$ cat src/rtl/scrambler_seq_if.sv
// Byte-in / bit-out stream interface of the 802.11 transmit scrambler sequencer.
// The slave side is the sequencer; the master side feeds bytes and sinks bits.
interface scrambler_seq_if;
  logic [7:0] in_data;
  logic       in_valid;
  logic       in_ready;
  logic       out_bit;
  logic       out_valid;
  logic       out_ready;
  logic       out_last;
  logic [1:0] phase;

  modport master (
    output in_data,
    output in_valid,
    input  in_ready,
    input  out_bit,
    input  out_valid,
    output out_ready,
    input  out_last,
    input  phase
  );

  modport slave (
    input  in_data,
    input  in_valid,
    output in_ready,
    output out_bit,
    output out_valid,
    input  out_ready,
    output out_last,
    output phase
  );
endinterface

$ cat src/rtl/scrambler_seq.sv
// Frame-level 802.11 OFDM transmit scrambler: sequences SERVICE, PSDU, TAIL and PAD bits
// through an x^7+x^4+1 scrambler and emits one bit per handshake.
module scrambler_seq #(
  parameter int unsigned LEN_W = 12
) (
  input  logic             clk,
  input  logic             rst,
  input  logic             start,
  input  logic [6:0]       seed,
  input  logic [LEN_W-1:0] psdu_len,
  input  logic [7:0]       n_dbps,
  scrambler_seq_if.slave   bus,
  output logic             busy,
  output logic             done
);

  typedef enum logic [2:0] {StIdle, StService, StData, StTail, StPad} state_e;

  state_e           state_q, state_d;
  logic [6:0]       lfsr_q, lfsr_d;
  logic [3:0]       bit_cnt_q, bit_cnt_d;
  logic [7:0]       sc_q, sc_d;
  logic [7:0]       n_dbps_q, n_dbps_d;
  logic [LEN_W-1:0] bytes_left_q, bytes_left_d;
  logic [7:0]       hold_q, hold_d;
  logic             hold_full_q, hold_full_d;
  logic [2:0]       idx_q, idx_d;
  logic             done_q, done_d;

  logic fb;
  logic xfer;
  logic accept;
  logic sc_wrap;
  logic in_ready;
  logic out_valid;

  assign fb      = lfsr_q[6] ^ lfsr_q[3];
  assign xfer    = out_valid && bus.out_ready;
  assign accept  = bus.in_valid && in_ready;
  // Symbol counter reaches n_dbps on this transfer, i.e. an OFDM symbol boundary.
  assign sc_wrap = (sc_q + 8'd1) == n_dbps_q;

  assign busy          = (state_q != StIdle);
  assign done          = done_q;
  assign bus.in_ready  = in_ready;
  assign bus.out_valid = out_valid;

  // Output decode: bit source, phase, handshakes and end-of-frame flag.
  always_comb begin
    out_valid    = 1'b0;
    in_ready     = 1'b0;
    bus.out_bit  = 1'b0;
    bus.phase    = 2'd0;
    bus.out_last = 1'b0;
    unique case (state_q)
      StIdle: ;
      StService: begin
        out_valid   = 1'b1;
        bus.out_bit = fb;
        bus.phase   = 2'd0;
      end
      StData: begin
        out_valid   = hold_full_q;
        bus.out_bit = hold_full_q ? (hold_q[idx_q] ^ fb) : 1'b0;
        bus.phase   = 2'd1;
        // Refill in the cycle the last buffered bit leaves so the stream has no bubbles.
        in_ready    = (bytes_left_q != '0) &&
                      (!hold_full_q || (hold_full_q && bus.out_ready && idx_q == 3'd7));
      end
      StTail: begin
        out_valid    = 1'b1;
        bus.out_bit  = 1'b0;
        bus.phase    = 2'd2;
        bus.out_last = (bit_cnt_q == 4'd5) && sc_wrap;
      end
      StPad: begin
        out_valid    = 1'b1;
        bus.out_bit  = fb;
        bus.phase    = 2'd3;
        bus.out_last = sc_wrap;
      end
      default: ;
    endcase
  end

  // Next-state: frame sequencing, scrambler advance, byte buffering and counters.
  always_comb begin
    state_d      = state_q;
    lfsr_d       = lfsr_q;
    bit_cnt_d    = bit_cnt_q;
    sc_d         = sc_q;
    n_dbps_d     = n_dbps_q;
    bytes_left_d = bytes_left_q;
    hold_d       = hold_q;
    hold_full_d  = hold_full_q;
    idx_d        = idx_q;
    done_d       = 1'b0;

    // Scrambler and symbol counter advance on every transfer, TAIL included.
    if (xfer) begin
      lfsr_d = {lfsr_q[5:0], fb};
      sc_d   = sc_wrap ? 8'd0 : sc_q + 8'd1;
    end

    unique case (state_q)
      StIdle: begin
        if (start) begin
          state_d      = StService;
          // An all-zero seed would lock the scrambler up.
          lfsr_d       = (seed == 7'd0) ? 7'h7F : seed;
          bytes_left_d = psdu_len;
          n_dbps_d     = n_dbps;
          bit_cnt_d    = 4'd0;
          sc_d         = 8'd0;
          hold_full_d  = 1'b0;
          idx_d        = 3'd0;
        end
      end
      StService: begin
        if (xfer) begin
          bit_cnt_d = bit_cnt_q + 4'd1;
          if (bit_cnt_q == 4'd15) begin
            bit_cnt_d = 4'd0;
            state_d   = (bytes_left_q != '0) ? StData : StTail;
          end
        end
      end
      StData: begin
        if (accept) begin
          hold_d       = bus.in_data;
          hold_full_d  = 1'b1;
          idx_d        = 3'd0;
          bytes_left_d = bytes_left_q - LEN_W'(1);
        end else if (xfer && idx_q == 3'd7) begin
          hold_full_d = 1'b0;
          idx_d       = 3'd0;
          if (bytes_left_q == '0) begin
            state_d = StTail;
          end
        end else if (xfer) begin
          idx_d = idx_q + 3'd1;
        end
      end
      StTail: begin
        if (xfer) begin
          bit_cnt_d = bit_cnt_q + 4'd1;
          if (bit_cnt_q == 4'd5) begin
            bit_cnt_d = 4'd0;
            state_d   = sc_wrap ? StIdle : StPad;
            done_d    = sc_wrap;
          end
        end
      end
      StPad: begin
        if (xfer && sc_wrap) begin
          state_d = StIdle;
          done_d  = 1'b1;
        end
      end
      default: state_d = StIdle;
    endcase
  end

  // State register with asynchronous active-low reset.
  always_ff @(posedge clk or negedge rst) begin
    if (!rst) begin
      state_q      <= StIdle;
      lfsr_q       <= 7'h7F;
      bit_cnt_q    <= 4'd0;
      sc_q         <= 8'd0;
      n_dbps_q     <= 8'd0;
      bytes_left_q <= '0;
      hold_q       <= 8'd0;
      hold_full_q  <= 1'b0;
      idx_q        <= 3'd0;
      done_q       <= 1'b0;
    end else begin
      state_q      <= state_d;
      lfsr_q       <= lfsr_d;
      bit_cnt_q    <= bit_cnt_d;
      sc_q         <= sc_d;
      n_dbps_q     <= n_dbps_d;
      bytes_left_q <= bytes_left_d;
      hold_q       <= hold_d;
      hold_full_q  <= hold_full_d;
      idx_q        <= idx_d;
      done_q       <= done_d;
    end
  end

endmodule

$ cat src/flat_wrapper.sv
// flat-port wrapper written by rule: the top's interface ports become plain ports
module scrambler_seq_flat 
#(
  parameter int unsigned LEN_W = 12
)
  (clk, rst, start, seed, psdu_len, n_dbps, busy, done, bus_in_data, bus_in_valid, bus_in_ready, bus_out_bit, bus_out_valid, bus_out_ready, bus_out_last, bus_phase);
  scrambler_seq_if bus_i ();
  input  logic clk;
  input  logic rst;
  input  logic start;
  input  logic [6:0] seed;
  input  logic [LEN_W-1:0] psdu_len;
  input  logic [7:0] n_dbps;
  output logic busy;
  output logic done;
  input wire logic [$bits(bus_i.in_data)-1:0] bus_in_data;
  input wire logic [$bits(bus_i.in_valid)-1:0] bus_in_valid;
  output wire logic [$bits(bus_i.in_ready)-1:0] bus_in_ready;
  output wire logic [$bits(bus_i.out_bit)-1:0] bus_out_bit;
  output wire logic [$bits(bus_i.out_valid)-1:0] bus_out_valid;
  input wire logic [$bits(bus_i.out_ready)-1:0] bus_out_ready;
  output wire logic [$bits(bus_i.out_last)-1:0] bus_out_last;
  output wire logic [$bits(bus_i.phase)-1:0] bus_phase;
  assign bus_i.in_data = bus_in_data;
  assign bus_i.in_valid = bus_in_valid;
  assign bus_in_ready = bus_i.in_ready;
  assign bus_out_bit = bus_i.out_bit;
  assign bus_out_valid = bus_i.out_valid;
  assign bus_i.out_ready = bus_out_ready;
  assign bus_out_last = bus_i.out_last;
  assign bus_phase = bus_i.phase;
  scrambler_seq #(.LEN_W(LEN_W)) u_core (.clk(clk), .rst(rst), .start(start), .seed(seed), .psdu_len(psdu_len), .n_dbps(n_dbps), .bus(bus_i), .busy(busy), .done(done));
endmodule
$ cat config.mk
export PLATFORM = asap7
export DESIGN_NAME = scrambler_seq_flat
export DESIGN_NICKNAME = d
export VERILOG_FILES = /design/src/rtl/scrambler_seq_if.sv /design/src/rtl/scrambler_seq.sv /design/src/flat_wrapper.sv
export SDC_FILE = /design/constraint.sdc
export NUM_CORES = 1
export LEC_CHECK = 0
export ABC_CLOCK_PERIOD_IN_PS = 370
export BUFFER_PORTS_ARGS = -buffer_cell BUFx2_ASAP7_75t_R
export CAP_MARGIN = 20
export CORE_MARGIN = 2.5
export CORE_UTILIZATION = 42
export CORNER = BC
export DETAILED_ROUTE_END_ITERATION = 7
export SYNTH_ARGS = -nofsm -noshare
export SYNTH_HDL_FRONTEND = slang
export SYNTH_SLANG_ARGS = --single-unit
export TNS_END_PERCENT = 5
$ cat constraint.sdc
# times in ps, capacitances in fF
create_clock -name clk -period 370 [get_ports clk]
set_input_delay 55.5 -clock clk [delete_from_list [all_inputs] [get_ports clk]]
set_output_delay 55.5 -clock clk [all_outputs]
set_load 3 [all_outputs]
==> impl_metrics.csv, run 1 <==
group,metric,value,unit
final_layout,syn_to_final_growth,15.51,%
power,combPwrFrac,0.544,
worst_setup_path,critPathLaunchType,"flop",
worst_setup_path,slowest_delay,57,ps
detailed_routing,drc,0,
grt,grt_pass1_vias,3211,
detailed_routing,drtIter0Drc,80,
clock_tree,cts-resized-gates,0,
run,maxCapViolations,0,
detailed_routing,drt-pass1-iter-count,4,
clock_tree,clk_path_buf_depth,2,
power,ir_worst_vdd,0.006674,V
logic_synthesis,syn_inst,353,
final_layout,fin_util,0.5041,
logic_synthesis,synth_seq_cells,55,
clock_tree,clk_latency,44,ps
worst_setup_path,crit_slowest_cell,"DFFASRHQNx1",
sta,finalCritPeriodShare,0.8626,
final_layout,nNetsFinal,485,
detailed_routing,wire_per_inst,1.937,um
power,internal_power,0.0007635,W
final_layout,antennaDiodeCount,0,
detailed_routing,viasPerCell,6.778,
floorplan,die_area,251.9,um2
worst_setup_path,path_cells,"OR4x1, OA21x2, OR4x1, AO221x2, NOR2x1, BUFx2",
detailed_routing,ant_nets,0,
sta,period_needed,319.2,ps
grt,grt_overflow,0,
power,leakage,26.75,nW
worst_setup_path,required,315,ps
logic_synthesis,yosys_warnings,1,
worst_setup_path,path_max_fanout,7,
final_layout,multi_input_area,25.88,um2
placed_design,gp_congestion,0.5254,
floorplan,ios,48,
outcome,status,"finished, final reports clean",
final_layout,final_cells,523,
grt,grt_max_degree,33,
power,p_total,0.001317,W
grt,grtUsageTotal,0.04875,
sta,final_max_slew_viol_count,0,
worst_setup_path,rr_worst_depth,6,
final_layout,drive_above_1_share,0.2562,
worst_setup_path,timing.rr.start,"u_core.state_q[0]",
min_path,hold_path_class,"in -> reg",
power,seq_power_share,0.355,
clock_tree,cts_made_buffers,5,
placed_design,post_dp_cell_area,56.41,um2
clock_tree,cts_tree,"built",
final_layout,area.sequential,20.85,um2
sta,fin_setup_tns,0,ps
clock_tree,cts-hold-fix-buffers,0,
grt,grt_pass1_wl,1598,um
floorplan,start_util,0.4364,
clock_tree,cts_htree_levels,2,
floorplan,num_rows,39,
power,p_switching,0.0005536,W
floorplan,die_w,15.87,um
worst_setup_path,ff2ff_setup_slack,90,ps
logic_synthesis,synth_area,49.63,um2
placed_design,dp_hpwl,763.7,um
final_layout,fillers,642,
worst_setup_path,path_class,"reg -> out",
clock_tree,clk_root_buffer_cell,"BUFx4",
clock_tree,cts_setup_buffers,0,
worst_setup_path,crit_path_start,"u_core.sc_q[1]",
power,p_sw_frac,0.4203,
power,clkPwrFrac,0.101,
sta,fmax,3133,MHz
min_path,whs_path_depth,2,
sta,finClkSkew,3.368,ps
min_path,worstHoldStart,"bus_in_data[3]",
sta,rsz0062_at_grt,"no",
logic_synthesis,yosysSeqAreaShare,0.4201,
floorplan,core,113.7,um2
final_layout,finalInstanceArea,57.33,um2
placed_design,place_inst,516,
worst_setup_path,r2r-end,"u_core.bytes_left_q[9]",
sta,report.final.hold_viol_count,0,
clock_tree,clk_pin_slew,22,ps
logic_synthesis,syn_avg_cell_area,0.1406,um2
worst_setup_path,crit_top_cell,"OR4x1",
detailed_routing,vias,3545,
power,p_per_area,22980,nW/um2
floorplan,die_h,15.87,um
min_path,hold_path_end,"u_core.hold_q[3]",
sta,maxSlewHeadroom,0.5593,
detailed_routing,drt-total-wl,1013,um
worst_setup_path,critPathCaptureType,"output port",
sta,worstMarginPinSlew,141.0,ps
sta,setup_violations,0,
clock_tree,cts_sinks,55,
logic_synthesis,synth.distinct_cells,34,
worst_setup_path,cp.arrival,264,ps
placed_design,port-buffer-count,47,
[metal layers]
layer  track usage  routed length [um]  up-vias
M7               0                   0        -
M6               0                   0        0
M5         0.01536                  40        0
M4         0.02280                  90       28
M3         0.08628                 450      125
M2          0.1155                 432     2024
M1               -                   -     1368
[power by group through the flow]
stage	clock network [W]	registers [W]	logic (W)
floorplan	0	0.000440	0.000678
global placement	0	0.000473	0.000712
detailed placement	0	0.000474	0.000718
CTS	0.000135	0.000467	0.000719
global route	0.000141	0.000476	0.000755
finish	0.000133	0.000467	0.000717
[flip-flops by register name, summed over array words and instances (netlist names)]
name	cells
u_core.lfsr_q	7
u_core.bytes_left_q	12
u_core.n_dbps_q	8
u_core.idx_q	3
u_core.bit_cnt_q	4
u_core.done	1
u_core.hold_full_q	1
u_core.state_q	3
u_core.hold_q	8
u_core.sc_q	8
[cells by family after synthesis]
| logic type | count (synthesis) | synth area share |
|---|---|---|
| flops | 55 | 0.4201 |
| xor+xnor | 16 | 0.05229 |
| compound gates | 112 | 0.2465 |
| other cells | 1 | 0.0008813 |
| simple gates | 120 | 0.2227 |
| buf+inv | 49 | 0.05758 |
[how the worst max path moves through the flow]
stage	cells after the start	end
final	6	bus_out_last
after global routing	6	bus_out_last
after CTS	6	bus_out_last
after detailed placement	6	u_core.bytes_left_q[9]
after global placement	6	u_core.bytes_left_q[9]
after floorplan	6	bus_out_last
[cell usage after synthesis (all sizes together)]
library cell	number	area, um2
AO21	45	3.937
TIEHI	1	0.04374
INV	30	1.312
NOR3	1	0.1604
AO32	10	1.166
OAI21	12	1.400
XOR2	8	1.283
OA211	9	1.050
AOI21	10	1.166
AO31	1	0.2333
XNOR2	8	1.312
OA22	7	1.021
AOI22	1	0.1458
BUF	19	1.545
AOI211	2	0.3499
AO22	3	0.3937
OR5	1	0.1312
OAI22	2	0.2916
NAND2	21	1.837
AND3	22	1.925
DFFASRHQN	55	20.85
NOR2	29	2.537
OR2	9	0.7873
OA21	9	0.9185
AND4	8	0.8165
OR3	12	1.050
OR4	6	0.6124
NAND3	2	0.3208
AND2	6	0.5249
AO221	1	0.1604
AND5	3	0.3499
[through the flow]
step           worst slack [ps]  hold slack (ps)
2_1_floorplan             127.0            29.71
3_3_place_gp              100.8            47.40
3_5_place_dp              96.12            46.93
4_1_cts                   49.67            20.03
5_1_grt                   42.84            18.32
6_report                  50.82            20.88
[layout by cell type, fill, tap and decap left out, types with 9 or more instances in the layout]
| master | instances |
|---|---|
| OA21x2 | 9 |
| AND3x1 | 22 |
| BUFx2 | 47 |
| OA211x2 | 9 |
| DFFASRHQNx1 | 55 |
| NAND2x1 | 21 |
| AOI21x1 | 10 |
| AO21x1 | 45 |
| TIEHIx1 | 55 |
| OR2x2 | 9 |
| OAI21x1 | 12 |
| INVx1 | 30 |
| AO32x1 | 10 |
| NOR2x1 | 29 |
| OR3x1 | 12 |
[final cells by class]
| type | instances | area share |
|---|---|---|
| tie cells | 55 | 0.04196 |
| clock buffers | 7 | 0.01602 |
| multi-input cells | 248 | 0.4514 |
| well taps | 78 | 0.03967 |
| repair buffers | 50 | 0.06434 |
| flip-flops and latches | 55 | 0.3637 |
| inverters | 30 | 0.02289 |
[critical path, delay by kind of cell (launching register included)]
family	cells	cell delay, ps
flops	1	57
simple gates	3	86
buf+inv	1	17
compound gates	2	57
Power figures use the tool's default switching activity.
==> run 2, diff against run 1 <==
- CORE_UTILIZATION: 42 -> 58
- PLACE_DENSITY: default -> 0.81
==> run 2 against run 1 <==
Net effect:
- flip-flop and latch count is the same
- clock power is 15% lower
- global-route usage grew 0.66 points
- critical path depth stayed put
- final cell count fell by 2.3%
- count of clock-buffer cells in the layout unchanged
- fmax about the same
- combinational power about the same
- critical endpoint unchanged
==> impl_metrics.csv, run 2 (synthesis gave the netlist of run 1 again) <==
group,metric,value,unit
outcome,status,"finished, final reports clean",
worst_setup_path,ff2ff_setup_slack,89,ps
grt,grtUsageTotal,0.05531,
worst_setup_path,timing.rr.start,"u_core.state_q[0]",
final_layout,drive_above_1_share,0.2562,
sta,report.final.hold_viol_count,0,
worst_setup_path,crit_slowest_cell,"DFFASRHQNx1",
detailed_routing,drt-total-wl,946,um
clock_tree,cts-resized-gates,0,
worst_setup_path,critPathBufInv,1,
sta,finClkSkew,4.653,ps
worst_setup_path,crit_top_cell,"OR4x1",
worst_setup_path,cp.depth,6,
final_layout,area.sequential,20.85,um2
final_layout,antennaDiodeCount,0,
clock_tree,cts_setup_buffers,0,
worst_setup_path,crit_end,"bus_out_last",
sta,maxSlewHeadroom,0.5612,
run,maxCapViolations,0,
clock_tree,clk_path_buf_depth,2,
placed_design,gp_congestion,0.5472,
grt,grt_overflow,0,
detailed_routing,drt-pass1-iter-count,4,
final_layout,multi_input_area,25.88,um2
grt,grt_max_degree,35,
floorplan,die_h,14.25,um
final_layout,syn_to_final_growth,14.31,%
clock_tree,clk_latency,43,ps
detailed_routing,vias,3566,
placed_design,port-buffer-count,47,
placed_design,place_inst,503,
worst_setup_path,rr_worst_depth,6,
detailed_routing,drtIter0Drc,148,
final_layout,final_cells,511,
sta,fin_setup_tns,0,ps
final_layout,regMostFlops,"u_core.bytes_left_q",
worst_setup_path,path_class,"reg -> out",
floorplan,die_area,203.1,um2
placed_design,dp_hpwl,726.7,um
detailed_routing,drc,0,
worst_setup_path,path_cells,"OR4x1, OA21x2, OR4x1, AO221x2, NOR2x1, BUFx2",
worst_setup_path,crit_path_start,"u_core.sc_q[1]",
detailed_routing,ant_nets,0,
clock_tree,clk_pin_slew,36,ps
floorplan,core,81.79,um2
grt,grt_pass1_vias,3225,
sta,holdWs,20.24,ps
power,p_per_area,22820,nW/um2
sta,period_needed,319.4,ps
sta,setup_violations,0,
detailed_routing,wire_per_inst,1.851,um
worst_setup_path,critPathCaptureType,"output port",
final_layout,largest_reg_flops,12,
clock_tree,cts_sinks,55,
sta,rsz0062_at_grt,"no",
clock_tree,cts_htree_levels,2,
power,ir_worst_vdd,0.009486,V
floorplan,num_rows,33,
worst_setup_path,critPathTopFamily,"simple AND/OR/NAND/NOR gates",
worst_setup_path,slowest_delay,60,ps
min_path,hold_path_class,"in -> reg",
final_layout,nNetsFinal,484,
floorplan,ios,48,
clock_tree,cts-hold-fix-buffers,0,
sta,fmax,3131,MHz
power,leakage,26.46,nW
sta,worstMarginPinSlew,140.4,ps
worst_setup_path,cp.arrival,264,ps
worst_setup_path,r2r-end,"u_core.bytes_left_q[9]",
sta,finalCritPeriodShare,0.8631,
sta,final_max_slew_viol_count,0,
detailed_routing,viasPerCell,6.978,
grt,grt_pass1_wl,1537,um
worst_setup_path,required,315,ps
worst_setup_path,critPathLaunchType,"flop",
floorplan,die_w,14.25,um
floorplan,start_util,0.6068,
final_layout,final_cell_mix,"55 x DFFASRHQNx1, 55 x TIEHIx1, 53 x BUFx2, 45 x AO21x1, 30 x INVx1",
worst_setup_path,path_max_fanout,7,
clock_tree,cts_made_buffers,5,
clock_tree,cts_tree,"built",
clock_tree,clk_root_buffer_cell,"BUFx2",
final_layout,fillers,472,
run 2: cell types whose count changed in the layout (fill, tap and decap cells not counted):
| cell | change |
|---|---|
| BUFx2 | +6 |
| BUFx4 | -5 |
| BUFx3 | -1 |
| BUFx8 | -1 |
| INVx4 | +1 |
run 2: how the worst min path moves through the flow:
| stage | start | endpoint | slack [ps] | cells after the start |
|---|---|---|---|---|
| 6_report | bus_in_data[4] | u_core.hold_q[4] | 20 | 2 |
| 2_1_floorplan | rst | u_core.lfsr_q[0] | 30 | 0 |
| 5_1_grt | bus_in_data[4] | u_core.hold_q[4] | 16 | 2 |
| 3_3_place_gp | u_core.bytes_left_q[11] | u_core.bytes_left_q[11] | 46 | 1 |
| 3_5_place_dp | u_core.bytes_left_q[11] | u_core.bytes_left_q[11] | 46 | 1 |
| 4_1_cts | bus_in_data[4] | u_core.hold_q[4] | 19 | 2 |
run 2: metrics by stage:
step                total power [W]  setup slack [ps]  instance area, um2    util
finish                     0.001295             50.65               56.73  0.6936
global route               0.001345             41.14               56.73  0.6936
CTS                        0.001295             49.82               56.73  0.6936
detailed placement         0.001185             97.31               55.97  0.6843
global placement           0.001175             101.5               55.97  0.6843
floorplan                  0.001118             127.0               51.99       -
run 2: power by group:
part | leakage [nW] | internal [W] | switching (W)
Clock | 0.554 | 0.0000424 | 0.0000703
Sequential | 6.22 | 0.000344 | 0.000124
Combinational | 19.7 | 0.000355 | 0.000359
Total | 26.5 | 0.000741 | 0.000553
run 2: worst register-to-register path: stages, from the launching register on:
cell	delay, ps
DFFASRHQNx1	73
NAND2x1	24
NOR2x1	41
AND4x1	65
AND5x1	39
AO21x1	13
AO22x1	15
run 2: cell type report:
type | count | area share
multi-input cells | 248 | 0.4562
flip-flops and latches | 55 | 0.3675
repair buffers | 49 | 0.06348
tie cells | 55 | 0.04241
well taps | 66 | 0.03392
inverters | 30 | 0.02313
clock buffers | 7 | 0.01182
clock inverters | 1 | 0.001542
run 2: metal layers:
| layer | vias up | GRT usage | routed length (um) |
|---|---|---|---|
| M1 | 1367 | - | - |
| M5 | 2 | 0.02142 | 47 |
| M2 | 1960 | 0.1254 | 354 |
| M7 | - | 0 | 0 |
| M3 | 207 | 0.09803 | 423 |
| M4 | 30 | 0.02730 | 119 |
| M6 | 0 | 0 | 1 |
==> run 3, diff against run 2 <==
- PLACE_DENSITY: 0.81 -> default
- PLACE_DENSITY_LB_ADDON: default -> 0.1
==> run 3 against run 2 <==
Net effect:
- worst setup slack worse by 1.8 ps
- global-route usage is 0.083 points higher
- fmax is 0.55% lower
- first-iteration DRC count is 28% lower
- clock power hardly changed
==> impl_metrics.csv, run 3 (synthesis gave the netlist of run 1 again) <==
group,metric,value,unit
grt,grt_pass1_vias,3188,
worst_setup_path,required,315,ps
clock_tree,cts_htree_levels,2,
worst_setup_path,ff2ff_setup_slack,90,ps
final_layout,antennaDiodeCount,0,
clock_tree,cts-hold-fix-buffers,0,
floorplan,die_area,203.1,um2
sta,setup_violations,0,
detailed_routing,viasPerCell,6.971,
worst_setup_path,path_max_fanout,7,
worst_setup_path,path_class,"reg -> out",
sta,fin_setup_tns,0,ps
clock_tree,cts-resized-gates,0,
final_layout,largest_reg_flops,12,
sta,finClkSkew,4.965,ps
sta,maxSlewHeadroom,0.5554,
detailed_routing,drc,0,
placed_design,port-buffer-count,47,
worst_setup_path,timing.rr.start,"u_core.state_q[0]",
min_path,hold_path_class,"in -> reg",
sta,worstMarginPinSlew,142.3,ps
worst_setup_path,critPathCaptureType,"output port",
final_layout,finalInstanceArea,56.82,um2
clock_tree,cts_tree,"built",
final_layout,fin_util,0.6947,
grt,grt_pass1_wl,1550,um
sta,holdWs,19.17,ps
grt,grt_overflow,0,
detailed_routing,wire_per_inst,1.896,um
worst_setup_path,crit_path_start,"u_core.sc_q[1]",
detailed_routing,drtIter0Drc,107,
final_layout,nNetsFinal,485,
sta,rsz0062_at_grt,"no",
floorplan,core,81.79,um2
grt,grtUsageTotal,0.05614,
clock_tree,cts_setup_buffers,0,
floorplan,die_h,14.25,um
clock_tree,cts_made_buffers,5,
placed_design,dp_hpwl,747.1,um
placed_design,gp_congestion,0.5610,
worst_setup_path,cp.arrival,266,ps
detailed_routing,vias,3569,
sta,fmax,3114,MHz
power,p_per_area,22860,nW/um2
sta,period_needed,321.1,ps
sta,final_max_slew_viol_count,0,
sta,report.final.hold_viol_count,0,
placed_design,post_dp_cell_area,56.06,um2
worst_setup_path,critPathLaunchType,"flop",
clock_tree,clk_root_buffer_cell,"BUFx2",
worst_setup_path,crit_end,"bus_out_last",
detailed_routing,drt-pass1-iter-count,4,
clock_tree,cts_sinks,55,
worst_setup_path,rr_worst_depth,6,
clock_tree,clk_pin_slew,37,ps
grt,grt_max_degree,32,
power,p_total,0.001299,W
floorplan,num_rows,33,
final_layout,drive_above_1_share,0.2578,
detailed_routing,drt-total-wl,971,um
clock_tree,clk_latency,44,ps
sta,finalCritPeriodShare,0.8679,
worst_setup_path,r2r-end,"u_core.bytes_left_q[9]",
final_layout,final_cell_mix,"55 x DFFASRHQNx1, 55 x TIEHIx1, 53 x BUFx2, 45 x AO21x1, 30 x INVx1",
final_layout,syn_to_final_growth,14.48,%
outcome,status,"finished, final reports clean",
clock_tree,clk_path_buf_depth,2,
detailed_routing,ant_nets,0,
power,ir_worst_vdd,0.009301,V
floorplan,die_w,14.25,um
power,leakage,26.54,nW
floorplan,start_util,0.6068,
floorplan,ios,48,
final_layout,regMostFlops,"u_core.bytes_left_q",
run,maxCapViolations,0,
[run 3: cell count changes in the layout (fill, tap and decap cells not counted)]
cell and change:
BUFx3 +1
[run 3: worst max-delay path, stage by stage (launching register included)]
cell         delay, ps
DFFASRHQNx1         61
OR4x1               51
OA21x2              24
OR4x1               25
AO221x2             33
NOR2x1               9
BUFx2               17
[run 3: cell type report]
cell class / instances / area (um2)
well taps: 66 / 1.925
multi-input cells: 248 / 25.88
fillers: 477 / 24.98
flip-flops and latches: 55 / 20.85
inverters: 30 / 1.312
tie cells: 55 / 2.406
repair buffers: 50 / 3.689
clock buffers: 7 / 0.6707
clock inverters: 1 / 0.08748
[run 3: power breakdown]
| group | switching [W] | internal (W) | leakage [nW] |
|---|---|---|---|
| combinational | 0.000360 | 0.000356 | 19.8 |
| sequential | 0.000124 | 0.000344 | 6.22 |
| clock | 0.0000726 | 0.0000425 | 0.554 |
[run 3: metrics by stage]
step                setup WS, ps  cells
finish                     48.88    512
global route               41.26    512
CTS                        49.63    512
detailed placement         95.74    504
global placement           101.2    504
floorplan                  127.0    407
[run 3: layer usage]
| layer | share of wire | wire length, um | global-route usage | up-vias |
|---|---|---|---|---|
| M1 | - | - | - | 1371 |
| M2 | 0.37 | 363 | 0.1308 | 1919 |
| M3 | 0.45 | 436 | 0.09990 | 250 |
| M4 | 0.13 | 124 | 0.02521 | 29 |
| M5 | 0.047 | 46 | 0.01988 | 0 |
| M6 | 0 | 0 | 0 | 0 |
| M7 | 0 | 0 | 0 | - |
[run 3: worst min-delay path by stage]
stage / to / depth (start not counted) / slack [ps] / from
after detailed placement: u_core.bytes_left_q[11] / 1 / 47 / u_core.bytes_left_q[11]
after CTS: u_core.hold_q[5] / 2 / 19 / bus_in_data[5]
after global placement: u_core.bytes_left_q[11] / 1 / 47 / u_core.bytes_left_q[11]
final: u_core.hold_q[5] / 2 / 19 / bus_in_data[5]
after floorplan: u_core.lfsr_q[0] / 0 / 30 / rst
after global routing: u_core.hold_q[7] / 2 / 16 / bus_in_data[7]
